This run uses the ASAP7 PDK with modified .lib files. The gates' delay, capacitance and power values were changed, so the results differ from those of the original ASAP7. The other PDK files (.lef, .gds, wire RC) are unchanged.

File: config.mk
export PLATFORM = asap7
export DESIGN_NAME = dmem_arbiter
export DESIGN_NICKNAME = d
export VERILOG_FILES = /design/src/rtl/dmem_arbiter.sv
export SDC_FILE = /design/constraint.sdc
export NUM_CORES = 1
export LEC_CHECK = 0
export BUFFER_PORTS_ARGS = -buffer_cell BUFx2_ASAP7_75t_R
export CAP_MARGIN = 20
export CORE_UTILIZATION = 40
export CORNER = TC
export CTS_BUF_LIST = BUFx16f_ASAP7_75t_R
export DETAILED_ROUTE_END_ITERATION = 10
export GPL_ROUTABILITY_DRIVEN = 0
export PLACE_DENSITY = 0.85
export SLEW_MARGIN = 20
export SYNTH_ARGS = -nofsm -noshare
export SYNTH_HDL_FRONTEND = slang
export SYNTH_SLANG_ARGS = --single-unit
export TC_NLDM_LIB_FILES = /design/modified/asap7sc7p5t_AO_RVT_TT_nldm_211120.lib /design/modified/asap7sc7p5t_INVBUF_RVT_TT_nldm_220122.lib /design/modified/asap7sc7p5t_OA_RVT_TT_nldm_211120.lib /design/modified/asap7sc7p5t_SIMPLE_RVT_TT_nldm_211120.lib /design/modified/asap7sc7p5t_SEQ_RVT_TT_nldm_220123.lib
export TNS_END_PERCENT = 20
File: constraint.sdc
# times in ps, capacitances in fF
create_clock -name clk -period 2160 [get_ports clk]
set_input_delay 540 -clock clk [delete_from_list [all_inputs] [get_ports clk]]
set_output_delay 540 -clock clk [all_outputs]
set_load 2 [all_outputs]
File: src/rtl/dmem_arbiter.sv
// dmem_arbiter: round-robin two-port front end for a single-ported,
// big-endian data memory. Rejects illegal accesses and extracts and extends
// the byte or half-word lane of read data on return.
//
// Handshake: a port raises p_req with all of its fields stable and keeps them
// stable until p_gnt is high in the same cycle. p_gnt completes the request,
// whether it was issued or rejected. A rejected request pulses p_err on the
// following cycle. An issued read pulses p_rvalid on the following cycle, with
// p_rdata valid only while p_rvalid is high.
module dmem_arbiter #(
  parameter int MEM_BYTES = 8096
) (
  input  logic        clk,
  input  logic        rst,
  input  logic        p0_req,
  input  logic        p0_wr,
  input  logic [1:0]  p0_wscope,
  input  logic        p0_rsext,
  input  logic [31:0] p0_addr,
  input  logic [31:0] p0_wdata,
  output logic        p0_gnt,
  output logic        p0_err,
  output logic        p0_rvalid,
  output logic [31:0] p0_rdata,
  input  logic        p1_req,
  input  logic        p1_wr,
  input  logic [1:0]  p1_wscope,
  input  logic        p1_rsext,
  input  logic [31:0] p1_addr,
  input  logic [31:0] p1_wdata,
  output logic        p1_gnt,
  output logic        p1_err,
  output logic        p1_rvalid,
  output logic [31:0] p1_rdata,
  output logic        mem_en,
  output logic        mem_wr,
  output logic [1:0]  mem_wscope,
  output logic [31:0] mem_addr,
  output logic [31:0] mem_wdata,
  input  logic [31:0] mem_rdata
);

  localparam logic [1:0] WS_BYTE = 2'b00;
  localparam logic [1:0] WS_HALF = 2'b01;
  localparam logic [1:0] WS_BAD  = 2'b10;
  localparam logic [1:0] WS_WORD = 2'b11;

  // last_gnt: 0 = port 0 was granted most recently, 1 = port 1.
  logic        last_gnt;
  logic        err0_q, err1_q;
  logic        tag_valid, tag_port, tag_rsext;
  logic [1:0]  tag_wscope, tag_off;

  logic        req0, req1, gnt0, gnt1, any_gnt, sel;
  logic        w_wr, w_rsext;
  logic [1:0]  w_wscope;
  logic [31:0] w_addr, w_wdata;
  logic [2:0]  acc_size;
  logic [32:0] end_addr;
  logic        legal, issue, reject;
  logic [31:0] ext_data;
  logic [7:0]  lane_b;
  logic [15:0] lane_h;

  // Reset masks requests, so no grant is ever given while rst is high.
  assign req0    = p0_req & ~rst;
  assign req1    = p1_req & ~rst;
  assign gnt0    = req0 & (~req1 | last_gnt);
  assign gnt1    = req1 & (~req0 | ~last_gnt);
  assign any_gnt = gnt0 | gnt1;
  assign sel     = gnt1;
  assign p0_gnt  = gnt0;
  assign p1_gnt  = gnt1;

  assign w_wr     = sel ? p1_wr     : p0_wr;
  assign w_wscope = sel ? p1_wscope : p0_wscope;
  assign w_rsext  = sel ? p1_rsext  : p0_rsext;
  assign w_addr   = sel ? p1_addr   : p0_addr;
  assign w_wdata  = sel ? p1_wdata  : p0_wdata;

  // Legality of the winning request: scope, alignment and range.
  always_comb begin
    acc_size = 3'd1;
    legal    = 1'b1;
    case (w_wscope)
      WS_BYTE: acc_size = 3'd1;
      WS_HALF: begin
        acc_size = 3'd2;
        if (w_addr[0]) legal = 1'b0;
      end
      WS_WORD: begin
        acc_size = 3'd4;
        if (w_addr[1:0] != 2'b00) legal = 1'b0;
      end
      WS_BAD:  legal = 1'b0;
      default: legal = 1'b0;
    endcase
    // 33-bit sum so addresses near 2^32 cannot wrap back into range.
    end_addr = {1'b0, w_addr} + {30'b0, acc_size};
    if (end_addr > 33'(MEM_BYTES)) legal = 1'b0;
  end

  assign issue  = any_gnt & legal;
  assign reject = any_gnt & ~legal;

  // Memory command: driven only for issued accesses, all zero otherwise.
  always_comb begin
    mem_en     = 1'b0;
    mem_wr     = 1'b0;
    mem_wscope = 2'b00;
    mem_addr   = 32'h0;
    mem_wdata  = 32'h0;
    if (issue) begin
      mem_en     = 1'b1;
      mem_wr     = w_wr;
      mem_wscope = w_wscope;
      mem_addr   = w_addr;
      mem_wdata  = w_wdata;
    end
  end

  // Round-robin pointer, error pulses and the read-return tag.
  always_ff @(posedge clk) begin
    if (rst) begin
      last_gnt   <= 1'b1;
      err0_q     <= 1'b0;
      err1_q     <= 1'b0;
      tag_valid  <= 1'b0;
      tag_port   <= 1'b0;
      tag_wscope <= 2'b00;
      tag_off    <= 2'b00;
      tag_rsext  <= 1'b0;
    end else begin
      if (any_gnt) last_gnt <= sel;
      err0_q    <= reject & ~sel;
      err1_q    <= reject & sel;
      tag_valid <= issue & ~w_wr;
      if (issue & ~w_wr) begin
        tag_port   <= sel;
        tag_wscope <= w_wscope;
        tag_off    <= w_addr[1:0];
        tag_rsext  <= w_rsext;
      end
    end
  end

  // Response outputs are held low during reset, which also drops a read
  // that was granted in the cycle just before reset asserted.
  assign p0_err    = err0_q & ~rst;
  assign p1_err    = err1_q & ~rst;
  assign p0_rvalid = tag_valid & ~tag_port & ~rst;
  assign p1_rvalid = tag_valid & tag_port & ~rst;

  // Big-endian lane select and zero/sign extension of the returned word.
  always_comb begin
    lane_b   = 8'h0;
    lane_h   = 16'h0;
    ext_data = mem_rdata;
    case (tag_off)
      2'd0:    lane_b = mem_rdata[31:24];
      2'd1:    lane_b = mem_rdata[23:16];
      2'd2:    lane_b = mem_rdata[15:8];
      default: lane_b = mem_rdata[7:0];
    endcase
    lane_h = tag_off[1] ? mem_rdata[15:0] : mem_rdata[31:16];
    case (tag_wscope)
      WS_BYTE: ext_data = {{24{tag_rsext & lane_b[7]}}, lane_b};
      WS_HALF: ext_data = {{16{tag_rsext & lane_h[15]}}, lane_h};
      default: ext_data = mem_rdata;
    endcase
  end

  assign p0_rdata = p0_rvalid ? ext_data : 32'h0;
  assign p1_rdata = p1_rvalid ? ext_data : 32'h0;

endmodule

File: asap7_excerpts/config.mk
# Some lines of asap7/config.mk
# The design's config.mk overrides what is set with ?=.
export DONT_USE_CELLS          = *x1p*_ASAP7* *xp*_ASAP7*
export DONT_USE_CELLS          += SDF* ICG*
export IO_PLACER_H             ?= M4
export IO_PLACER_V             ?= M5
export MIN_ROUTING_LAYER       ?= M2
export MIN_CLK_ROUTING_LAYER   ?= M4
export MAX_ROUTING_LAYER       ?= M7
File: asap7_excerpts/tech.lef
# Some lines of asap7/lef/asap7_tech_1x_201209.lef
LAYER M2
  TYPE ROUTING ;
  DIRECTION HORIZONTAL ;
  WIDTH 0.018 ;
  PITCH 0.045 0.036 ;
END M2
LAYER M3
  TYPE ROUTING ;
  DIRECTION VERTICAL ;
  PITCH 0.036 ;
  WIDTH 0.018 ;
END M3
LAYER M4
  TYPE ROUTING ;
  DIRECTION HORIZONTAL ;
  PITCH 0.048 ;
  WIDTH 0.024 ;
END M4
LAYER M5
  TYPE ROUTING ;
  DIRECTION VERTICAL ;
  PITCH 0.048 ;
  WIDTH 0.024 ;
END M5
LAYER M6
  TYPE ROUTING ;
  DIRECTION HORIZONTAL ;
  PITCH 0.064 ;
  WIDTH 0.032 ;
END M6
LAYER M7
  TYPE ROUTING ;
  DIRECTION VERTICAL ;
  PITCH 0.064 ;
  WIDTH 0.032 ;
  TYPE ROUTING ;
  DIRECTION VERTICAL ;
END M7
# Some lines of asap7/lef/asap7sc7p5t_28_R_1x_220121a.lef
SITE asap7sc7p5t
  CLASS CORE ;
  SIZE 0.054 BY 0.270 ;
END asap7sc7p5t
File: asap7_excerpts/setRC.tcl
# Some lines of asap7/setRC.tcl
# Resistance in kohm and capacitance in fF, per um of wire. Final timing uses extracted values instead.
set_layer_rc -layer M2 -resistance 4.62311E-02 -capacitance 1.84542E-01
set_layer_rc -layer M3 -resistance 3.63251E-02 -capacitance 1.53955E-01
set_layer_rc -layer M4 -resistance 2.03083E-02 -capacitance 1.89434E-01
set_layer_rc -layer M5 -resistance 1.93005E-02 -capacitance 1.71593E-01
set_layer_rc -layer M6 -resistance 1.18619E-02 -capacitance 1.76146E-01
set_layer_rc -layer M7 -resistance 1.25311E-02 -capacitance 1.47030E-01
set_wire_rc -signal -resistance 3.23151E-02 -capacitance 1.73323E-01
set_wire_rc -clock -resistance 5.13971E-02 -capacitance 1.44549E-01
File: asap7_excerpts/modified/cells.lib
/* modified .lib: these are not the original PDK's values */
/* An excerpt, not the whole library; the values are the modified ones that the flow read. It holds,
   for a selection of cell families, the type with the most instances after synthesis (run 1). It
   also covers part of the worst setup path after layout (run 1). Some of that path's arcs have
   their delay table, with only the index points near the path's slews and loads. Of an arc's
   conditions, only those that set its delay on the path are kept. Further tables are examples, with
   their first few index points only. All files have the units and conditions of the first.
   Everything else is left out. */
/* /design/modified/asap7sc7p5t_AO_RVT_TT_nldm_211120.lib (modified) */
library (asap7sc7p5t_AO_RVT_TT_nldm_211120) {
  delay_model : table_lookup;
  capacitive_load_unit (1,ff);
  leakage_power_unit : "1pW";
  time_unit : "1ps";
  voltage_unit : "1V";
  nom_voltage : 0.7;
  lu_table_template (delay_template_7x7_x1) {
    variable_1 : input_net_transition;
    variable_2 : total_output_net_capacitance;
  }
  power_lut_template (power_template_7x7_x1) {
    variable_1 : input_transition_time;
    variable_2 : total_output_net_capacitance;
  }
  cell (AO21x1_ASAP7_75t_R) {
    area : 0.08748;
    leakage_power () {
      value : 196.559;
    }
    pin (Y) {
      direction : output;
      function : "(A1 * A2) + (B)";
      max_capacitance : 46.08;
      internal_power () {
        related_pin : "B";
        when : "(!A1 * !A2)";
        rise_power (power_template_7x7_x1) {
          index_1 ("5, 10, 20");
          index_2 ("0.72, 1.44");
          values ( \
            "0.0849005, 0.0883058", \
            "0.0814061, 0.0846191", \
            "0.0779822, 0.0806901" \
          );
        }
      }
    }
    pin (A1) {
      direction : input;
      capacitance : 0.817357;
    }
    pin (A2) {
      direction : input;
      capacitance : 0.837929;
    }
    pin (B) {
      direction : input;
      capacitance : 0.838983;
    }
  }
  cell (AO21x2_ASAP7_75t_R) {
    area : 0.10206;
    pin (Y) {
      direction : output;
      function : "(A1 * A2) + (B)";
      max_capacitance : 92.16;
      timing () {
        related_pin : "B";
        timing_sense : positive_unate;
        timing_type : combinational;
        when : "(!A1 * A2)";
        cell_fall (delay_template_7x7_x1) {
          index_1 ("5, 10, 20");
          index_2 ("2.88, 5.76");
          values ( \
            "41.838, 50.1817", \
            "43.663, 52.004", \
            "47.4096, 55.7542" \
          );
        }
      }
    }
    pin (A1) {
      direction : input;
      capacitance : 0.817818;
    }
    pin (A2) {
      direction : input;
      capacitance : 0.840546;
    }
    pin (B) {
      direction : input;
      capacitance : 0.841496;
    }
  }
}
/* /design/modified/asap7sc7p5t_INVBUF_RVT_TT_nldm_220122.lib (modified) */
library (asap7sc7p5t_INVBUF_RVT_TT_nldm_211120) {
  lu_table_template (delay_template_7x7_x1) {
    variable_1 : input_net_transition;
    variable_2 : total_output_net_capacitance;
  }
  power_lut_template (power_template_7x7_x1) {
    variable_1 : input_transition_time;
    variable_2 : total_output_net_capacitance;
  }
  cell (BUFx2_ASAP7_75t_R) {
    area : 0.0729;
    leakage_power () {
      value : 204.639;
    }
    pin (Y) {
      direction : output;
      function : "A";
      max_capacitance : 92.16;
      timing () {
        related_pin : "A";
        timing_sense : positive_unate;
        timing_type : combinational;
        cell_fall (delay_template_7x7_x1) {
          index_1 ("5, 10, 20");
          index_2 ("1.44, 2.88");
          values ( \
            "26.78, 31.2007", \
            "29.2237, 33.6758", \
            "34.5597, 38.8877" \
          );
        }
      }
      internal_power () {
        related_pin : "A";
        rise_power (power_template_7x7_x1) {
          index_1 ("5, 10");
          index_2 ("1.44, 2.88, 5.76");
          values ( \
            "0.208552, 0.218525, 0.227531", \
            "0.204178, 0.213323, 0.223522" \
          );
        }
      }
    }
    pin (A) {
      direction : input;
      capacitance : 0.764019;
    }
  }
  cell (INVx1_ASAP7_75t_R) {
    area : 0.04374;
    leakage_power () {
      value : 70.0876;
    }
    pin (Y) {
      direction : output;
      function : "!A";
      max_capacitance : 46.08;
    }
    pin (A) {
      direction : input;
      capacitance : 0.793508;
    }
  }
  cell (INVx4_ASAP7_75t_R) {
    area : 0.08748;
    pin (Y) {
      direction : output;
      function : "!A";
      max_capacitance : 184.32;
      timing () {
        related_pin : "A";
        timing_sense : negative_unate;
        timing_type : combinational;
        cell_fall (delay_template_7x7_x1) {
          index_1 ("40, 80, 160");
          index_2 ("2.88, 5.76, 11.52");
          values ( \
            "15.4789, 21.2341, 29.7574", \
            "20.1504, 28.1164, 39.9483", \
            "26.0115, 36.9134, 53.1997" \
          );
        }
      }
    }
    pin (A) {
      direction : input;
      capacitance : 2.99066;
    }
  }
}
/* /design/modified/asap7sc7p5t_OA_RVT_TT_nldm_211120.lib (modified) */
library (asap7sc7p5t_OA_RVT_TT_nldm_211120) {
  lu_table_template (delay_template_7x7_x1) {
    variable_1 : input_net_transition;
    variable_2 : total_output_net_capacitance;
  }
  cell (OA21x2_ASAP7_75t_R) {
    area : 0.10206;
    leakage_power () {
      value : 186.713;
    }
    pin (Y) {
      direction : output;
      function : "(A1 * B) + (A2 * B)";
      max_capacitance : 92.16;
      timing () {
        related_pin : "A2";
        timing_sense : positive_unate;
        timing_type : combinational;
        cell_fall (delay_template_7x7_x1) {
          index_1 ("80, 160");
          index_2 ("1.44, 2.88, 5.76");
          values ( \
            "66.9694, 72.7377, 82.047", \
            "85.8613, 92.0589, 101.87" \
          );
        }
      }
    }
    pin (A1) {
      direction : input;
      capacitance : 0.665621;
    }
    pin (A2) {
      direction : input;
      capacitance : 0.701869;
    }
    pin (B) {
      direction : input;
      capacitance : 0.687185;
    }
  }
}
/* /design/modified/asap7sc7p5t_SIMPLE_RVT_TT_nldm_211120.lib (modified) */
library (asap7sc7p5t_SIMPLE_RVT_TT_nldm_211120) {
  lu_table_template (delay_template_7x7_x1) {
    variable_1 : input_net_transition;
    variable_2 : total_output_net_capacitance;
  }
  power_lut_template (power_template_7x7_x1) {
    variable_1 : input_transition_time;
    variable_2 : total_output_net_capacitance;
  }
  cell (AND2x2_ASAP7_75t_R) {
    area : 0.08748;
    leakage_power () {
      value : 172.254;
    }
    pin (Y) {
      direction : output;
      function : "(A * B)";
      max_capacitance : 92.16;
      internal_power () {
        related_pin : "B";
        rise_power (power_template_7x7_x1) {
          index_1 ("5, 10, 20");
          index_2 ("1.44, 2.88, 5.76");
          values ( \
            "0.154085, 0.161061, 0.168204", \
            "0.151109, 0.158008, 0.165315", \
            "0.145748, 0.149752, 0.156124" \
          );
        }
      }
    }
    pin (A) {
      direction : input;
      capacitance : 0.66699;
    }
    pin (B) {
      direction : input;
      capacitance : 0.726324;
    }
  }
  cell (AND4x1_ASAP7_75t_R) {
    area : 0.10206;
    pin (Y) {
      direction : output;
      function : "(A * B * C * D)";
      max_capacitance : 46.08;
      timing () {
        related_pin : "A";
        timing_sense : positive_unate;
        timing_type : combinational;
        cell_rise (delay_template_7x7_x1) {
          index_1 ("10, 20, 40, 80");
          index_2 ("1.44, 2.88");
          values ( \
            "49.8026, 60.7143", \
            "53.8552, 64.8105", \
            "62.0802, 73.0438", \
            "73.4094, 84.6194" \
          );
        }
      }
    }
    pin (A) {
      direction : input;
      capacitance : 0.820576;
    }
    pin (B) {
      direction : input;
      capacitance : 0.762479;
    }
    pin (C) {
      direction : input;
      capacitance : 0.75804;
    }
    pin (D) {
      direction : input;
      capacitance : 0.783535;
    }
  }
  cell (FAx1_ASAP7_75t_R) {
    area : 0.20412;
    leakage_power () {
      value : 409.525;
    }
    pin (CON) {
      direction : output;
      function : "(!A * !B) + (!A * !CI) + (!B * !CI)";
      max_capacitance : 46.08;
      timing () {
        related_pin : "B";
        timing_sense : negative_unate;
        timing_type : combinational;
        when : "(!A * CI)";
        cell_rise (delay_template_7x7_x1) {
          index_1 ("20, 40, 80");
          index_2 ("2.88, 5.76");
          values ( \
            "40.3613, 61.8228", \
            "46.377, 67.8889", \
            "59.0611, 80.7446" \
          );
        }
      }
    }
    pin (SN) {
      direction : output;
      function : "(A * B * !CI) + (A * !B * CI) + (!A * B * CI) + (!A * !B * !CI)";
      max_capacitance : 46.08;
    }
    pin (A) {
      direction : input;
      capacitance : 2.11927;
    }
    pin (B) {
      direction : input;
      capacitance : 2.31618;
    }
    pin (CI) {
      direction : input;
      capacitance : 1.73357;
    }
  }
  cell (NAND2x1_ASAP7_75t_R) {
    area : 0.08748;
    leakage_power () {
      value : 112.22;
    }
    pin (Y) {
      direction : output;
      function : "(!A) + (!B)";
      max_capacitance : 46.08;
      timing () {
        related_pin : "A";
        timing_sense : negative_unate;
        timing_type : combinational;
        cell_rise (delay_template_7x7_x1) {
          index_1 ("10, 20, 40");
          index_2 ("2.88, 5.76");
          values ( \
            "28.8644, 44.6931", \
            "33.9316, 49.7595", \
            "44.3604, 60.3358" \
          );
        }
      }
    }
    pin (A) {
      direction : input;
      capacitance : 1.11891;
    }
    pin (B) {
      direction : input;
      capacitance : 1.11907;
    }
  }
  cell (NOR2x1_ASAP7_75t_R) {
    area : 0.08748;
    leakage_power () {
      value : 93.5516;
    }
    pin (Y) {
      direction : output;
      function : "(!A * !B)";
      max_capacitance : 46.08;
      timing () {
        related_pin : "A";
        timing_sense : negative_unate;
        timing_type : combinational;
        cell_rise (delay_template_7x7_x1) {
          index_1 ("5, 10");
          index_2 ("0.72, 1.44, 2.88");
          values ( \
            "10.7305, 13.9744, 20.3647", \
            "12.469, 15.7384, 22.162" \
          );
        }
      }
    }
    pin (A) {
      direction : input;
      capacitance : 1.23167;
    }
    pin (B) {
      direction : input;
      capacitance : 1.25113;
    }
  }
  cell (OR3x1_ASAP7_75t_R) {
    area : 0.08748;
    leakage_power () {
      value : 180.779;
    }
    pin (Y) {
      direction : output;
      function : "(A) + (B) + (C)";
      max_capacitance : 46.08;
    }
    pin (A) {
      direction : input;
      capacitance : 0.881348;
    }
    pin (B) {
      direction : input;
      capacitance : 0.824062;
    }
    pin (C) {
      direction : input;
      capacitance : 0.824489;
    }
  }
  cell (OR5x1_ASAP7_75t_R) {
    area : 0.11664;
    pin (Y) {
      direction : output;
      function : "(A) + (B) + (C) + (D) + (E)";
      max_capacitance : 46.08;
      timing () {
        related_pin : "D";
        timing_sense : positive_unate;
        timing_type : combinational;
        cell_fall (delay_template_7x7_x1) {
          index_1 ("20, 40, 80");
          index_2 ("11.52, 23.04, 46.08");
          values ( \
            "86.5341, 122.406, 192.744", \
            "89.8761, 125.732, 196.104", \
            "95.4514, 131.352, 201.715" \
          );
        }
      }
    }
    pin (A) {
      direction : input;
      capacitance : 0.769825;
    }
    pin (B) {
      direction : input;
      capacitance : 0.699804;
    }
    pin (C) {
      direction : input;
      capacitance : 0.697329;
    }
    pin (D) {
      direction : input;
      capacitance : 0.698268;
    }
    pin (E) {
      direction : input;
      capacitance : 0.753857;
    }
  }
  cell (TIELOx1_ASAP7_75t_R) {
    area : 0.04374;
    leakage_power () {
      value : 2.54961;
    }
    pin (L) {
      direction : output;
      function : "0";
    }
  }
  cell (XNOR2x2_ASAP7_75t_R) {
    area : 0.16038;
    leakage_power () {
      value : 383.19;
    }
    pin (Y) {
      direction : output;
      function : "(A * B) + (!A * !B)";
      max_capacitance : 92.16;
      timing () {
        related_pin : "A";
        timing_sense : positive_unate;
        timing_type : combinational;
        when : "B";
        cell_rise (delay_template_7x7_x1) {
          index_1 ("5, 10, 20");
          index_2 ("1.44, 2.88, 5.76");
          values ( \
            "19.4394, 22.72, 28.354", \
            "20.4643, 23.7446, 29.3796", \
            "22.46, 25.7294, 31.3435" \
          );
        }
      }
    }
    pin (A) {
      direction : input;
      capacitance : 1.13801;
    }
    pin (B) {
      direction : input;
      capacitance : 1.10021;
    }
  }
}
/* /design/modified/asap7sc7p5t_SEQ_RVT_TT_nldm_220123.lib (modified) */
library (asap7sc7p5t_SEQ_RVT_TT_nldm_220123) {
  lu_table_template (delay_template_7x7) {
    variable_1 : input_net_transition;
    variable_2 : total_output_net_capacitance;
  }
  cell (DFFHQNx1_ASAP7_75t_R) {
    area : 0.2916;
    leakage_power () {
      value : 218.25;
    }
    pin (QN) {
      direction : output;
      function : "IQN";
      max_capacitance : 46.08;
      timing () {
        related_pin : "CLK";
        timing_sense : non_unate;
        timing_type : rising_edge;
        cell_rise (delay_template_7x7) {
          index_1 ("5, 10, 20");
          index_2 ("0.72, 1.44, 2.88");
          values ( \
            "62.8267, 69.3564, 79.9912", \
            "65.1391, 71.6762, 82.3133", \
            "69.5053, 76.0442, 86.68" \
          );
        }
      }
    }
    pin (CLK) {
      direction : input;
      capacitance : 0.59342;
    }
    pin (D) {
      direction : input;
      capacitance : 0.698528;
    }
    ff (IQN,IQNN) {
      clocked_on : "CLK";
      next_state : "!D";
    }
  }
}
(results with the modified .lib)
Word-level counts from Yosys, hierarchy flattened

Index checks and enable logic that the tools add are counted.

Flip-flop bits (word level): 10
Input bits: 172
Output and inout port bits: 138
Word-level logic and storage cells: 67

Add/subtract/negate cells: 1
Magnitude comparators: 1
Equal/unequal tests: 6
Multiplexer cells: 20
Bitwise operators: 28
Reduce and logical (&&, ||, !) cells: 3

Operators by type and width:

| kind                   | count |
|---|---|
| $mux W32               | 6 |
| $pmux W32 S2           | 1 |
| $add A32 B3 Y33        | 1 |
| $gt A33 B13 Y1 const B | 1 |
| $pmux W8 S3            | 1 |
| $and A1 B1 Y1          | 17 |
| $mux W16               | 1 |
| $not A1 Y1             | 8 |
| $mux W1                | 7 |
| $eq A2 B1 Y1 const B   | 3 |
| $eq A2 B2 Y1 const B   | 3 |
| $pmux W3 S2            | 1 |
| $logic_not A2 Y1       | 2 |
| $mux W2                | 2 |
| $or A1 B1 Y1           | 3 |
| $pmux W1 S3            | 1 |
| $reduce_bool A2 Y1     | 1 |

Depth between registers and ports, before layout

Gate-level depths: netlist (run 1).

Depth after elaboration: 14
Gate-level depth with buffers: 24
Mapped depth without buffers: 18

Worst setup path before layout (run 1)

No wires, ideal clock.

Path type: input-to-output
From: input port p1_req
To: output port mem_addr[0]
Arrival: 1,629.6 ps
Data required time: 1,620.0 ps
Path slack: -9.6 ps
Cell stages on the path: 23
Buffers on the path: 7
Cell sequence: INVx2 > AO211x2 > BUFx6f > BUFx6f > BUFx3 > BUFx2 > AO21x1 > NAND2x1 > OA21x2 > NAND2x1 > FAx1 > AND3x1 > AND4x1 > AOI21x1 > OR5x1 > BUFx6f > OA21x2 > AOI21x1 > AND4x2 > AND3x4 > BUFx12f > BUFx12f > AND2x4

Cells in the longest elaborated chain, start to end: 10
Elaborated cells on any way between the ends: 21
Classes of those cells: 1 x add/sub; 1 x order compare; 3 x eq/ne; 8 x mux; 7 x bitwise; 1 x reduce/logical

RTL lines:

| item                                                | RTL line | RTL |
|---|---|---|
| start: declaration                                  | 25       | `input logic p1_req,` |
| $and A1 B1 Y1 (*)                                   | 67       | `assign req1 = p1_req & ~rst;` |
| $and A1 B1 Y1                                       | 69       | `assign gnt1 = req1 & (~req0 \| ~last_gnt);` |
| $mux W2                                             | 76       | `assign w_wscope = sel ? p1_wscope : p0_wscope;` |
| $eq A2 B2 Y1 / $eq A2 B1 Y1 (equally long branches) | 85       | `case (w_wscope)` |
| $pmux W3 S2                                         | 85       |  |
| $add A32 B3 Y33                                     | 99       | `end_addr = {1'b0, w_addr} + {30'b0, acc_size};` |
| $gt A33 B13 Y1                                      | 100      | `if (end_addr > 33'(MEM_BYTES)) legal = 1'b0;` |
| $mux W1                                             | 100      |  |
| $and A1 B1 Y1                                       | 103      | `assign issue = any_gnt & legal;` |
| $mux W32 (*)                                        | 113      | `if (issue) begin` |
| end: declaration                                    | 38       | `output logic [31:0] mem_addr,` |

Every way passes the cells marked *; elsewhere a longest branch is shown, timed or not.

Worst setup path in the final report (run 1)

From: input port p1_req
To: output port mem_wdata[2]

Cells in the longest elaborated chain, start to end: 10
Elaborated cells on any way between the ends: 22
Classes of those cells: 1 x add/sub; 1 x order compare; 3 x eq/ne; 9 x mux; 7 x bitwise; 1 x reduce/logical

RTL lines:

| item                                                | RTL line | RTL |
|---|---|---|
| $and A1 B1 Y1 (*)                                   | 67       |  |
| $and A1 B1 Y1                                       | 69       |  |
| $mux W2                                             | 76       |  |
| $eq A2 B2 Y1 / $eq A2 B1 Y1 (equally long branches) | 85       |  |
| $pmux W3 S2                                         | 85       |  |
| $add A32 B3 Y33                                     | 99       |  |
| $gt A33 B13 Y1                                      | 100      |  |
| $mux W1                                             | 100      |  |
| $and A1 B1 Y1                                       | 103      |  |
| $mux W32 (*)                                        | 113      |  |
| end: declaration                                    | 39       | `output logic [31:0] mem_wdata,` |

Marked as above.

Cells and area after synthesis (run 1), for the excerpt's cell types

Instances and area:

| library cell                  | count | total area (um^2) |
|---|---|---|
| AND2x2                        | 169   | 14.784 |
| AO21x1                        | 94    | 8.223 |
| BUFx2                         | 46    | 3.353 |
| NAND2x1                       | 29    | 2.537 |
| NOR2x1                        | 21    | 1.837 |
| OR3x1                         | 19    | 1.662 |
| INVx1                         | 19    | 0.831 |
| AND4x1                        | 15    | 1.531 |
| DFFHQNx1                      | 10    | 2.916 |
| OA21x2                        | 7     | 0.714 |
| XNOR2x2                       | 6     | 0.962 |
| OR5x1                         | 4     | 0.467 |
| FAx1                          | 1     | 0.204 |
| INVx4                         | 1     | 0.087 |
| TIELOx1                       | 1     | 0.044 |
| types not in the excerpt (30) | 143   | 19.144 |
| total                         | 585   | 59.297 |

Slew, load and delay along the final worst setup path (run 1)

With extracted wires. A load is pins plus wire; the timer also models wire resistance, so a delay can differ from the table's value at that load.

Path type: input-to-output
Arrival at the input port: 540.0 ps

Arcs:

| library cell | arc    | edges      | input wire delay (ps) | input slew (ps) | fanout | load (fF) | arc delay (ps) | arrival at the output (ps) |
|---|---|---|---|---|---|---|---|---|
| BUFx2        | A->Y   | fall->fall | 0.1                   | 0.3             | 2      | 2.45      | 27.4           | 567.5 |
| INVx2        | A->Y   | fall->rise | 0.3                   | 19.1            | 4      | 4.70      | 22.0           | 589.8 |
| AO211x2      | C->Y   | rise->rise | 0.4                   | 30.6            | 4      | 6.17      | 58.2           | 648.4 |
| INVx4        | A->Y   | rise->fall | 0.7                   | 49.5            | 11     | 10.00     | 29.3           | 678.4 |
| AND2x2       | B->Y   | fall->fall | 0.7                   | 37.0            | 1      | 0.89      | 45.0           | 724.1 |
| AO21x2       | B->Y   | fall->fall | 0.0                   | 13.7            | 3      | 3.86      | 47.8           | 771.9 |
| NAND2x1      | A->Y   | fall->rise | 0.3                   | 29.0            | 2      | 2.91      | 38.7           | 810.9 |
| OA21x2       | B->Y   | rise->rise | 0.1                   | 48.6            | 1      | 1.26      | 47.0           | 858.1 |
| NAND2x1      | B->Y   | rise->fall | 0.1                   | 19.2            | 1      | 2.47      | 22.2           | 880.4 |
| FAx1         | B->CON | fall->rise | 0.2                   | 32.6            | 5      | 4.23      | 54.1           | 934.7 |
| AND3x1       | A->Y   | rise->rise | 0.4                   | 89.0            | 2      | 1.93      | 70.1           | 1,005.2 |
| AND4x1       | A->Y   | rise->rise | 0.2                   | 38.8            | 2      | 2.68      | 70.9           | 1,076.2 |
| AOI21x1      | B->Y   | rise->fall | 0.3                   | 54.5            | 3      | 2.89      | 37.7           | 1,114.2 |
| OR5x1        | D->Y   | fall->fall | 0.3                   | 79.3            | 10     | 11.82     | 95.4           | 1,209.8 |
| OA21x2       | A2->Y  | fall->fall | 1.7                   | 89.3            | 2      | 2.89      | 74.9           | 1,286.5 |
| AOI21x1      | B->Y   | fall->rise | 0.3                   | 29.0            | 2      | 1.79      | 31.6           | 1,318.4 |
| AND4x2       | D->Y   | rise->rise | 0.1                   | 38.0            | 4      | 6.22      | 84.7           | 1,403.2 |
| AND3x4       | A->Y   | rise->rise | 1.5                   | 61.6            | 24     | 20.14     | 92.8           | 1,497.4 |
| AND2x2       | A->Y   | rise->rise | 3.3                   | 87.8            | 1      | 0.87      | 49.8           | 1,550.5 |
| BUFx2        | A->Y   | rise->rise | 0.1                   | 17.5            | 1      | 2.23      | 33.6           | 1,584.2 |

Arrival: 1,584.4 ps
Data required time: 1,620.0 ps
Path slack: 35.6 ps

(results with the modified .lib)
==> key figures, run 1 <==
STA
  • Slew @ Worst Pin: ~230 ps
  • RSZ-0062 raised after global routing: no
  • Final Hold Vio Count: 0
  • Final setup TNS: 0 ps
  • Worst setup margin: 35.63 ps
  • Worst rel slew slack: 28.38%
  • Final worst-path cycle share: a little over nine tenths
  • Finish-stage setup viols: 0
  • Max Transition Viols Final: 0
  • Fin crit period: roughly 2100 ps
  • Clock skew: ~1.9 ps
  • F_max: roughly 470 MHz

Die
  • Starting Density: about two fifths
  • Placement row count: 44
  • Total die area: ~200 sq um
  • Core area: 143.7 sq um
  • Die Ht: ~14 um
  • Die width: between 10 and 15 um
  • # IOs: between 300 and 400

Route
  • Post-DRT Antenna Nets: 0
  • Initial drt markers: 128
  • Routed vias/inst: between 6 and 7
  • Drt wl/cell: about 2.0 um
  • Post-route DRC: 0
  • DRT Wirelength: ~1900 um
  • First-pass detailed-route iteration total: 4
  • DR vias: around 6300

Pwr
  • Pleak: roughly 120 nW
  • Max IR drop VDD: about 0.34 mV
  • Power Total: around 0.045 mW
  • Pwr per Cell Area: around 550 nW/um^2

Setup path
  • Critical path arrival: about 1600 ps
  • Worst EP required: about 1600 ps
  • Crit path buffers/inverters: 4
  • CP Capture Type: output port
  • Register-to-Register Path Depth: 19
  • Crit-path slowest cell: OR5x1
  • Crit-path max cell delay: approximately 95 ps
  • Worst path top cell family by delay: simple AND/OR/NAND/NOR gates
  • R2R setup slack: 1039 ps
  • Startpoint types: input pin
  • Max FO, Critical Path: 24
  • RR Endpoint: tag_wscope[0]$_SDFFE_PP0P_
  • Worst setup path category: input pin to output port
  • RR Startpoint: last_gnt$_SDFFE_PP1P_
  • Crit path cell chain: BUFx2, INVx2, AO211x2, INVx4, AND2x2, AO21x2, NAND2x1, OA21x2, NAND2x1, FAx1, AND3x1, AND4x1, AOI21x1, OR5x1, OA21x2, AOI21x1, AND4x2, AND3x4, AND2x2, BUFx2

Synth
  • Synth unique cells: between 40 and 50
  • Main synth FF type: DFFHQNx1
  • Yosys top cell by area: AND2x2
  • Post-synthesis async set-or-reset flop share: 0%
  • Synth Register Bits: 10
  • Synth top area cells: AND2x2, AO21x1, BUFx2, DFFHQNx1, AOI21x1
  • Sequential fraction of the synthesis area: 4.918%
  • Warnings, synthesis: 1
  • Count leader, synth: AND2x2
  • Synth cell count leaders: AND2x2, AO21x1, BUFx2
  • Post-synth top area share: about a quarter
  • Post-Syn Area: 59.30 sq um
  • Post-synthesis area per instance: 0.1014 sq um
  • Synth Instances: 585

Outcome
  • Status: finished, final reports clean

Min path
  • Min-delay src: tag_port$_SDFFE_PP0P_
  • Hold EP: tag_port$_SDFFE_PP0P_
  • WHS Path Cells: 2
  • HP Class: flip-flop to flip-flop

Global routing
  • GRT Resource Usage Total: a little over a tenth
  • Largest net degree at the start of global routing: 43
  • First-pass GRT wire length: about 2800 um
  • Vias in the first global route: approximately 6100
  • GR Overflow Total: 0

Placed design
  • Placement Setup Slack: -16.48 ps
  • Detail Placement HPWL: 1635 um
  • Cells after DPL: roughly 940
  • Number of buffers added on ports: slightly below 300

Clock network
  • Clk pin slew, worst setup/hold paths: roughly 12 ps
  • Clock Latency Late Sink: approximately 56 ps
  • TritonCTS clock tree: done
  • TritonCTS sink count: 10
  • Hold-fix buffers at CTS: 0
  • CTS root buffer: BUFx16f
  • Longest Clk Path Bufs: 2
  • Number of CTS-inserted buffers: 3
  • H-Tree Depth: 1

Layout
  • Diodes inserted: 0
  • Area Growth Syn to Fin: 37.25%
  • Fill count: 839
  • Layout Cells excl Fill: between 900 and 1000
  • Fraction of layout cells with a size suffix above 1: around 62%
  • Final nets: ~1000

Flow run
  • Max Cap Viol: 0
-- layout make-up --
type	count	area [sq um]	share of cell area, %
inverter	22	1.050	1.290
multi-input combinational	498	50.49	62.04
sequential	10	2.916	3.583
clock inverter	1	0.05832	0.07166
tie	19	0.8311	1.021
tap	88	2.566	3.153
timing repair buffer	305	22.51	27.66
clock buffer	3	0.9623	1.182
-- worst reg2reg max path, delay by kind of cell (launching register included) --
family,cells,stage delay (ps)
compound gates,7,366
fa+ha+maj,1,54
buf+inv,3,106
flops,1,86
simple gates,8,491
-- worst max path at each step --
stage                       from            end  slack, ps  cells after the start
after global routing      p1_req   mem_wdata[6]          6                     21
after detailed placement  p1_req  mem_wscope[1]        -16                     20
after CTS                 p1_req  mem_wscope[1]          4                     20
after global placement    p1_req    mem_addr[8]         -5                     20
final                     p1_req   mem_wdata[2]         36                     20
after floorplan           p1_req    mem_addr[0]          3                     24
-- where the power goes --
part	switching (mW)	total [mW]	internal [mW]
combinational	0.0132	0.0247	0.0114
sequential	0.0000843	0.00470	0.00461
clock	0.00364	0.0152	0.0116
total	0.0169	0.0446	0.0275
-- placed cells by master (no fill, tap or decap), types with 10 or more instances in the layout --
master,instances
TIELOx1,19
AND2x4,11
OR3x1,19
DFFHQNx1,10
NOR2x1,21
AND2x2,169
NAND2x1,29
INVx1,19
AND4x1,15
AOI21x1,24
AND3x1,18
AO21x1,93
BUFx2,290
BUFx3,13
-- cells by family after synthesis --
logic type | Yosys count | synth area share [%]
simple gates | 310 | 49.08
compound gates | 178 | 33.12
buf+inv | 78 | 10.57
flops | 10 | 4.918
xor+xnor | 7 | 1.893
fa+ha+maj | 1 | 0.3442
other cells | 1 | 0.07376
-- what timing repair did --
| action | in CTS | in global routing |
|---|---|---|
| endpoints found under the hold margin | 0 | 0 |
| resized for setup | 1 | 1 |
| setup buffers | 0 | 1 |
| setup endpoints to repair | 48 | 48 |
| cloned | 1 | 1 |
| pin swaps | 1 | 2 |
-- flip-flops by register name, summed over array words and instances, names as in the netlist --
signal and count:
tag_rsext 1, err0_q 1, err1_q 1, tag_valid 1, tag_wscope 2, tag_off 2, last_gnt 1, tag_port 1
-- per-stage QoR --
step           area (sq um)  hold slack, ps  utilization (%)
2_1_floorplan         60.22           96.31                -
3_3_place_gp          79.46           98.56            55.30
3_5_place_dp          79.69           99.86            55.46
4_1_cts               80.92           100.5            56.31
5_1_grt               81.39           104.1            56.64
6_report              81.39           100.1            56.64
-- metal layers --
layer  track usage (%)  wire (um)
M7                   0          0
M6                   0          0
M5               5.296        153
M4               6.163        324
M3               20.50        806
M2               20.97        592
Note: power is estimated with default switching activity, not from simulation.
==> run 2, diff against run 1 <==
--- a/config.mk
+++ b/config.mk
@@ -5,7 +5,7 @@
 export SDC_FILE = /design/constraint.sdc
 export NUM_CORES = 1
 export LEC_CHECK = 0
-export BUFFER_PORTS_ARGS = -buffer_cell BUFx2_ASAP7_75t_R
+export BUFFER_PORTS_ARGS = -buffer_cell BUFx4_ASAP7_75t_R
 export CAP_MARGIN = 20
 export CORE_UTILIZATION = 40
 export CORNER = TC
(results with the modified .lib)
==> run 2 against run 1 <==
  * Critical path depth is the same
  * Clock skew shrank 0.11 ps
  * First-iteration DRC count shrank 3.1%
  * Sequential power is essentially flat
  * Register-to-register slack gained 5 ps
  * Highest routed layer unchanged
  * Utilization grew 5.8 points
  * Sequential share of layout area shrank 0.33 points
  * Routed wire length grew 3.3%
  * Global-route usage grew 0.67 points
  * Worst setup slack lost 1.5 ps
  * Cell count shrank 0.21%
  * Clock power is essentially flat
==> key figures, run 2 (synthesis results as in run 1) <==
STA
  • Worst rel slew slack: 30.15% (+1.8 points)
  • Finish-stage setup viols: 0 (unchanged)
  • Slew @ Worst Pin: 223.5 ps (-5.670 ps)
  • Fin crit period: 2126 ps (+1.541 ps)
  • Clock skew: 1.750 ps (-0.1063 ps)
  • Fin Hold WS: 101.3 ps (+1.160 ps)
  • F_max: 470.4 MHz (about the same)
  • Max Transition Viols Final: 0 (unchanged)
  • Final worst-path cycle share: 98.42% (about the same)
  • Final Hold Vio Count: 0 (unchanged)
  • RSZ-0062 raised after global routing: no
  • Worst setup margin: 34.08 ps (-1.541 ps)

Setup path
  • Crit-path slowest cell: OR5x1
  • R2R setup slack: 1045 ps (+5 ps)
  • CP startpoint: p1_req
  • RR Startpoint: last_gnt$_SDFFE_PP1P_
  • Worst EP required: 1620 ps (about the same)
  • Startpoint types: input pin
  • Max FO, Critical Path: 24 (unchanged)
  • Register-to-Register Path Depth: 19 (unchanged)
  • RR Endpoint: tag_wscope[0]$_SDFFE_PP0P_
  • Critical path arrival: 1586 ps (+2 ps)
  • Worst setup path category: input pin to output port
  • Crit-path max cell delay: 95 ps (about the same)
  • CP Capture Type: output port
  • Crit path cell chain: BUFx4, INVx2, AO211x2, INVx4, AND2x2, AO21x2, NAND2x1, OA21x2, NAND2x1, FAx1, AND3x1, AND4x1, AOI21x1, OR5x1, OA21x2, AOI21x1, AND4x2, AND3x4, AND2x2, BUFx4

Route
  • Post-DRT Antenna Nets: 0 (unchanged)
  • First-pass detailed-route iteration total: 3 (-1)
  • Initial drt markers: 124 (-3.1%)
  • Drt wl/cell: 2.053 um (+3.5%)
  • Routed vias/inst: 6.767 (+1.1%)
  • DR vias: 6388 (+0.87%)
  • DRT Wirelength: 1938 um (+3.3%)
  • Post-route DRC: 0 (unchanged)

Global routing
  • GR Overflow Total: 0 (unchanged)
  • Largest net degree at the start of global routing: 65 (+51%)
  • GRT Resource Usage Total: 11.45% (+0.67 points)
  • Vias in the first global route: 6097 (-0.098%)
  • First-pass GRT wire length: 2975 um (+5.5%)

Clock network
  • Clock Latency Late Sink: 55 ps (about the same)
  • CTS root buffer: BUFx16f
  • H-Tree Depth: 1 (unchanged)
  • Longest Clk Path Bufs: 2 (unchanged)
  • Number of CTS-inserted buffers: 3 (unchanged)
  • TritonCTS clock tree: done
  • TritonCTS sink count: 10 (unchanged)
  • Post-CTS setup buffer count: 0 (unchanged)
  • Clk pin slew, worst setup/hold paths: 12 ps (about the same)
  • Hold-fix buffers at CTS: 0 (unchanged)

Die
  • Core area: 143.7 sq um (unchanged)
  • Total die area: 200.9 sq um (unchanged)
  • Starting Density: 41.26% (unchanged)
  • Die width: 14.18 um (unchanged)
  • Die Ht: 14.18 um (unchanged)
  • # IOs: 310 (unchanged)
  • Placement row count: 44 (unchanged)

Layout
  • Biggest regs: tag_off: 2 flops, tag_wscope: 2 flops
  • Area Growth Syn to Fin: 51.36%
  • Final nets: 1030 (-0.19%)
  • Fraction of layout cells with a size suffix above 1: 62.03% (-0.089 points)
  • Fill count: 821 (-2.1%)
  • Diodes inserted: 0 (unchanged)
  • Most common cell after layout, fill and taps aside: BUFx4
  • Most frequent cells in the layout: BUFx4, AND2x2, AO21x1

Min path
  • Hold EP: tag_port$_SDFFE_PP0P_
  • WHS Path Cells: 2 (unchanged)
  • HP Class: flip-flop to flip-flop
  • Min-delay src: tag_port$_SDFFE_PP0P_

Outcome
  • Status: finished, final reports clean

Pwr
  • Net Sw Frac: 34.89% (-3.1 points)
  • Pleak: 149.1 nW (+25%)
  • Power share of the clock group: 31.2% (-2.9 points)
  • Switch Pwr: 0.01687 mW (-0.46%)
  • Pwr per Cell Area: 538.8 nW/um^2 (-1.7%)
  • Combinational share of power: 59.0% (+3.6 points)
  • Internal: 0.03134 mW (+14%)
  • Register share of total power: 9.7% (-0.8 points)
  • Max IR drop VDD: 0.4047 mV (+18%)

Placed design
  • Placement Setup Slack: -3.205 ps (+13.27 ps)
  • Detail Placement HPWL: 1684 um (+3.0%)
  • Number of buffers added on ports: 290 (unchanged)

Flow run
  • Max Cap Viol: 0 (unchanged)
## run 2: cell count changes in the layout (fill, tap and decap cells not counted), sizes merged
cell	before	now
BUF	308	306
## run 2: per-layer routing
metal,GRT usage (%),routed length [um],share of wire [%],vias up
M1,-,-,-,2556
M2,23.66,645,33,3168
M3,21.09,835,43,504
M4,6.506,314,16,160
M5,5.002,143,7.4,0
M6,0,0,0,0
M7,0,0,0,-
## run 2: area by class of cell
type	count	area, sq um	area share, %
inverters	22	1.050	1.170
multi-input cells	498	50.49	56.25
clock inverters	1	0.05832	0.06498
repair buffers	303	30.88	34.41
flip-flops and latches	10	2.916	3.249
clock buffers	3	0.9623	1.072
well taps	88	2.566	2.859
tie cells	19	0.8311	0.9259
## run 2: worst max-delay path by stage
stage | endpoint | slack, ps
after floorplan | mem_addr[0] | 3
after global placement | mem_addr[7] | -0.6
after detailed placement | mem_addr[0] | -3
after CTS | mem_addr[0] | 20
after global routing | mem_wdata[24] | 2
final | mem_wdata[24] | 34
## run 2: power groups by stage
stage / logic [mW] / clock network, mW / registers (mW)
4_1_cts: 0.0285 / 0.0151 / 0.00470
2_1_floorplan: 0.0165 / 0 / 0.00481
3_3_place_gp: 0.0283 / 0 / 0.00482
6_report: 0.0285 / 0.0151 / 0.00470
5_1_grt: 0.0296 / 0.0155 / 0.00471
3_5_place_dp: 0.0284 / 0 / 0.00482
## run 2: through the flow
stage	power (mW)	setup TNS (ps)	instances	utilization, %	area, sq um
finish	0.04836	0	944	62.46	89.75
global placement	0.03307	-1.916	936	61.32	88.12
global route	0.04976	0	944	62.46	89.75
CTS	0.04830	0	941	62.18	89.35
detailed placement	0.03319	-21.78	936	61.32	88.12
floorplan	0.02127	0	603	-	60.22
## run 2: critical path: cells and delay by family
kind	cells	cell delay (ps)
simple gates	9	561
compound gates	6	314
buf+inv	4	123
fa+ha+maj	1	37
## run 2: what timing repair did
item                                    CTS  global route
cloned                                    1             1
endpoints found under the setup margin   32            25
gates resized for setup                   1             1
pin swaps                                 1             3
==> run 3, diff against run 2 <==
--- a/config.mk
+++ b/config.mk
@@ -7,12 +7,14 @@
 export LEC_CHECK = 0
 export BUFFER_PORTS_ARGS = -buffer_cell BUFx4_ASAP7_75t_R
 export CAP_MARGIN = 20
-export CORE_UTILIZATION = 40
+export CELL_PAD_IN_SITES_DETAIL_PLACEMENT = 1
+export CELL_PAD_IN_SITES_GLOBAL_PLACEMENT = 1
+export CORE_UTILIZATION = 28
 export CORNER = TC
 export CTS_BUF_LIST = BUFx16f_ASAP7_75t_R
 export DETAILED_ROUTE_END_ITERATION = 10
 export GPL_ROUTABILITY_DRIVEN = 0
-export PLACE_DENSITY = 0.85
+export PLACE_DENSITY = 0.86
 export SLEW_MARGIN = 20
 export SYNTH_ARGS = -nofsm -noshare
 export SYNTH_HDL_FRONTEND = slang
(results with the modified .lib)
==> run 3 against run 2 <==
  * Cell count increased by 1.9%
  * Sequential power about the same
  * Clock-buffer cell count unchanged
  * Non-clock buffer count increased by 2
  * Global-route usage decreased by 2.2 points
  * Die area increased by 36%
  * Routed wire length increased by 12%
  * Worst hold slack improved by 1.0 ps
  * Critical path depth increased by 2
  * Fmax increased by 0.14%
  * Sequential cell count unchanged
  * Worst setup slack improved by 3.0 ps
==> key figures, run 3 (synthesis results as in run 1) <==
Outcome
  • Status: finished, final reports clean

STA
  • Clock skew: 2.072 ps (+0.3225 ps)
  • Final worst-path cycle share: 98.28% (-0.14 points)
  • Worst rel slew slack: 25.49% (-4.7 points)
  • F_max: 471.1 MHz (+0.14%)
  • Worst setup margin: 37.10 ps (+3.019 ps)
  • Max Transition Viols Final: 0 (unchanged)
  • Slew @ Worst Pin: 238.4 ps (+14.89 ps)
  • Finish-stage setup viols: 0 (unchanged)
  • Fin crit period: 2123 ps (-3.019 ps)
  • RSZ-0062 raised after global routing: yes
  • Final Hold Vio Count: 0 (unchanged)

Pwr
  • Power Total: 0.04847 mW (+0.22%)
  • Internal: 0.03135 mW (about the same)
  • Pleak: 149.6 nW (+0.35%)
  • Pwr per Cell Area: 537.8 nW/um^2 (-0.18%)
  • Register share of total power: 9.7% (about the same)
  • Net Sw Frac: 35.01% (+0.12 points)
  • Max IR drop VDD: 0.4255 mV (+5.1%)
  • Power share of the clock group: 31.3% (about the same)
  • Combinational share of power: 59.0% (about the same)
  • Switch Pwr: 0.01697 mW (+0.57%)

Route
  • DR vias: 6336 (-0.81%)
  • Initial drt markers: 113 (-8.9%)
  • DRT Wirelength: 2172 um (+12%)
  • Drt wl/cell: 2.258 um (+10%)
  • Post-DRT Antenna Nets: 0 (unchanged)
  • Post-route DRC: 0 (unchanged)
  • First-pass detailed-route iteration total: 4 (+1)
  • Routed vias/inst: 6.586 (-2.7%)

Clock network
  • H-Tree Depth: 1 (unchanged)
  • TritonCTS sink count: 10 (unchanged)
  • Clk pin slew, worst setup/hold paths: 13 ps (about the same)
  • Longest Clk Path Bufs: 2 (unchanged)
  • Post-CTS setup buffer count: 0 (unchanged)
  • # resized after CTS: 0 (-1)
  • TritonCTS clock tree: done
  • CTS root buffer: BUFx16f
  • Clock Latency Late Sink: 55 ps (about the same)
  • Number of CTS-inserted buffers: 3 (unchanged)
  • Hold-fix buffers at CTS: 0 (unchanged)

Layout
  • Area occupied by multi-input gates: 50.10 sq um (-0.78%)
  • Fill count: 1474 (+80%)
  • FF+latch area: 2.916 sq um (unchanged)
  • Most common cell after layout, fill and taps aside: BUFx4
  • Area Growth Syn to Fin: 51.98%
  • Diodes inserted: 0 (unchanged)
  • Final nets: 1030 (unchanged)
  • Cell area after layout: 90.12 sq um (+0.41%)
  • Most frequent cells in the layout: BUFx4, AND2x2, AO21x1
  • Fraction of layout cells with a size suffix above 1: 62.15% (+0.12 points)
  • Biggest regs: tag_off: 2 flops, tag_wscope: 2 flops

Die
  • Placement row count: 53 (+20%)
  • Die Ht: 16.55 um (+17%)
  • # IOs: 310 (unchanged)
  • Starting Density: 28.53% (-13 points)
  • Total die area: 274.0 sq um (+36%)
  • Core area: 207.9 sq um (+45%)
  • Die width: 16.55 um (+17%)

Min path
  • HP Class: flip-flop to flip-flop
  • WHS Path Cells: 2 (unchanged)

Setup path
  • Register-to-Register Path Depth: 19 (unchanged)
  • Worst setup path category: input pin to output port
  • Startpoint types: input pin
  • R2R setup slack: 1126 ps (+81 ps)
  • Worst EP required: 1620 ps (about the same)
  • Max FO, Critical Path: 20 (-17%)
  • Critical path arrival: 1583 ps (-3 ps)
  • CP Capture Type: output port

Placed design
  • Detail Placement HPWL: 1933 um (+15%)
  • Number of buffers added on ports: 290 (unchanged)
  • Placement Setup Slack: 35.50 ps (+38.71 ps)
  • Placed Area: 89.08 sq um (+1.1%)

Flow run
  • Max Cap Viol: 0 (unchanged)

Global routing
  • Vias in the first global route: 6331 (+3.8%)
  • GR Overflow Total: 0 (unchanged)
  • Largest net degree at the start of global routing: 50 (-23%)
  • GRT Resource Usage Total: 9.293% (-2.2 points)
  • First-pass GRT wire length: 3338 um (+12%)
## run 3: worst max-delay path: stages
cell and delay [ps]:
BUFx4 35, INVx2 21, AO211x2 54, INVx4 24
AND2x2 42, AO21x2 48, NAND2x1 39, OA21x2 47
NAND2x1 21, FAx1 37, AND3x1 61, AND4x1 70
AOI21x1 37, BUFx3 61, NOR2x1 26, AND4x1 70
AO21x1 42, AND4x2 85, AND3x4 73, BUFx6f 54
AND2x2 44, BUFx4 40
## run 3: layout make-up
| type | instances | share of cell area [%] |
|---|---|---|
| Timing Repair Buffer | 305 | 34.53 |
| Multi-Input combinational cell | 496 | 55.59 |
| Inverter | 22 | 1.165 |
| Sequential cell | 10 | 3.236 |
| Tap cell | 106 | 3.430 |
| Tie cell | 19 | 0.9222 |
| Clock inverter | 1 | 0.06471 |
| Clock buffer | 3 | 1.068 |
## run 3: final timing paths
check / endpoint / start
setup reg to reg: tag_wscope[1]$_SDFFE_PP0P_ / last_gnt$_SDFFE_PP1P_
hold / removal: tag_port$_SDFFE_PP0P_ / tag_port$_SDFFE_PP0P_
hold reg to reg: tag_port$_SDFFE_PP0P_ / tag_port$_SDFFE_PP0P_
setup / recovery: mem_addr[4] / p1_req
## run 3: layer usage
| metal | wire length [um] | share of wire, % | vias to the layer above | GRT usage, % |
|---|---|---|---|---|
| M1 | - | - | 2552 | - |
| M2 | 827 | 38 | 3200 | 20.55 |
| M3 | 949 | 44 | 440 | 17.27 |
| M4 | 271 | 12 | 144 | 4.572 |
| M5 | 125 | 5.8 | 0 | 3.131 |
| M6 | 0 | 0 | 0 | 0 |
| M7 | 0 | 0 | - | 0 |
## run 3: per-stage QoR
stage | std cells | setup TNS [ps] | utilization, % | hold slack (ps)
finish | 962 | 0 | 43.35 | 102.3
global route | 962 | -5.208 | 43.35 | 104.4
CTS | 962 | 0 | 43.35 | 102.5
detailed placement | 958 | 0 | 42.86 | 101.9
global placement | 956 | 0 | 42.73 | 99.87
floorplan | 603 | 0 | - | 96.31
## run 3: power by group through the flow
stage | combinational [mW] | sequential (mW) | clock [mW]
2_1_floorplan | 0.0165 | 0.00481 | 0
3_3_place_gp | 0.0284 | 0.00482 | 0
3_5_place_dp | 0.0286 | 0.00482 | 0
4_1_cts | 0.0286 | 0.00470 | 0.0153
5_1_grt | 0.0298 | 0.00470 | 0.0156
6_report | 0.0286 | 0.00470 | 0.0152
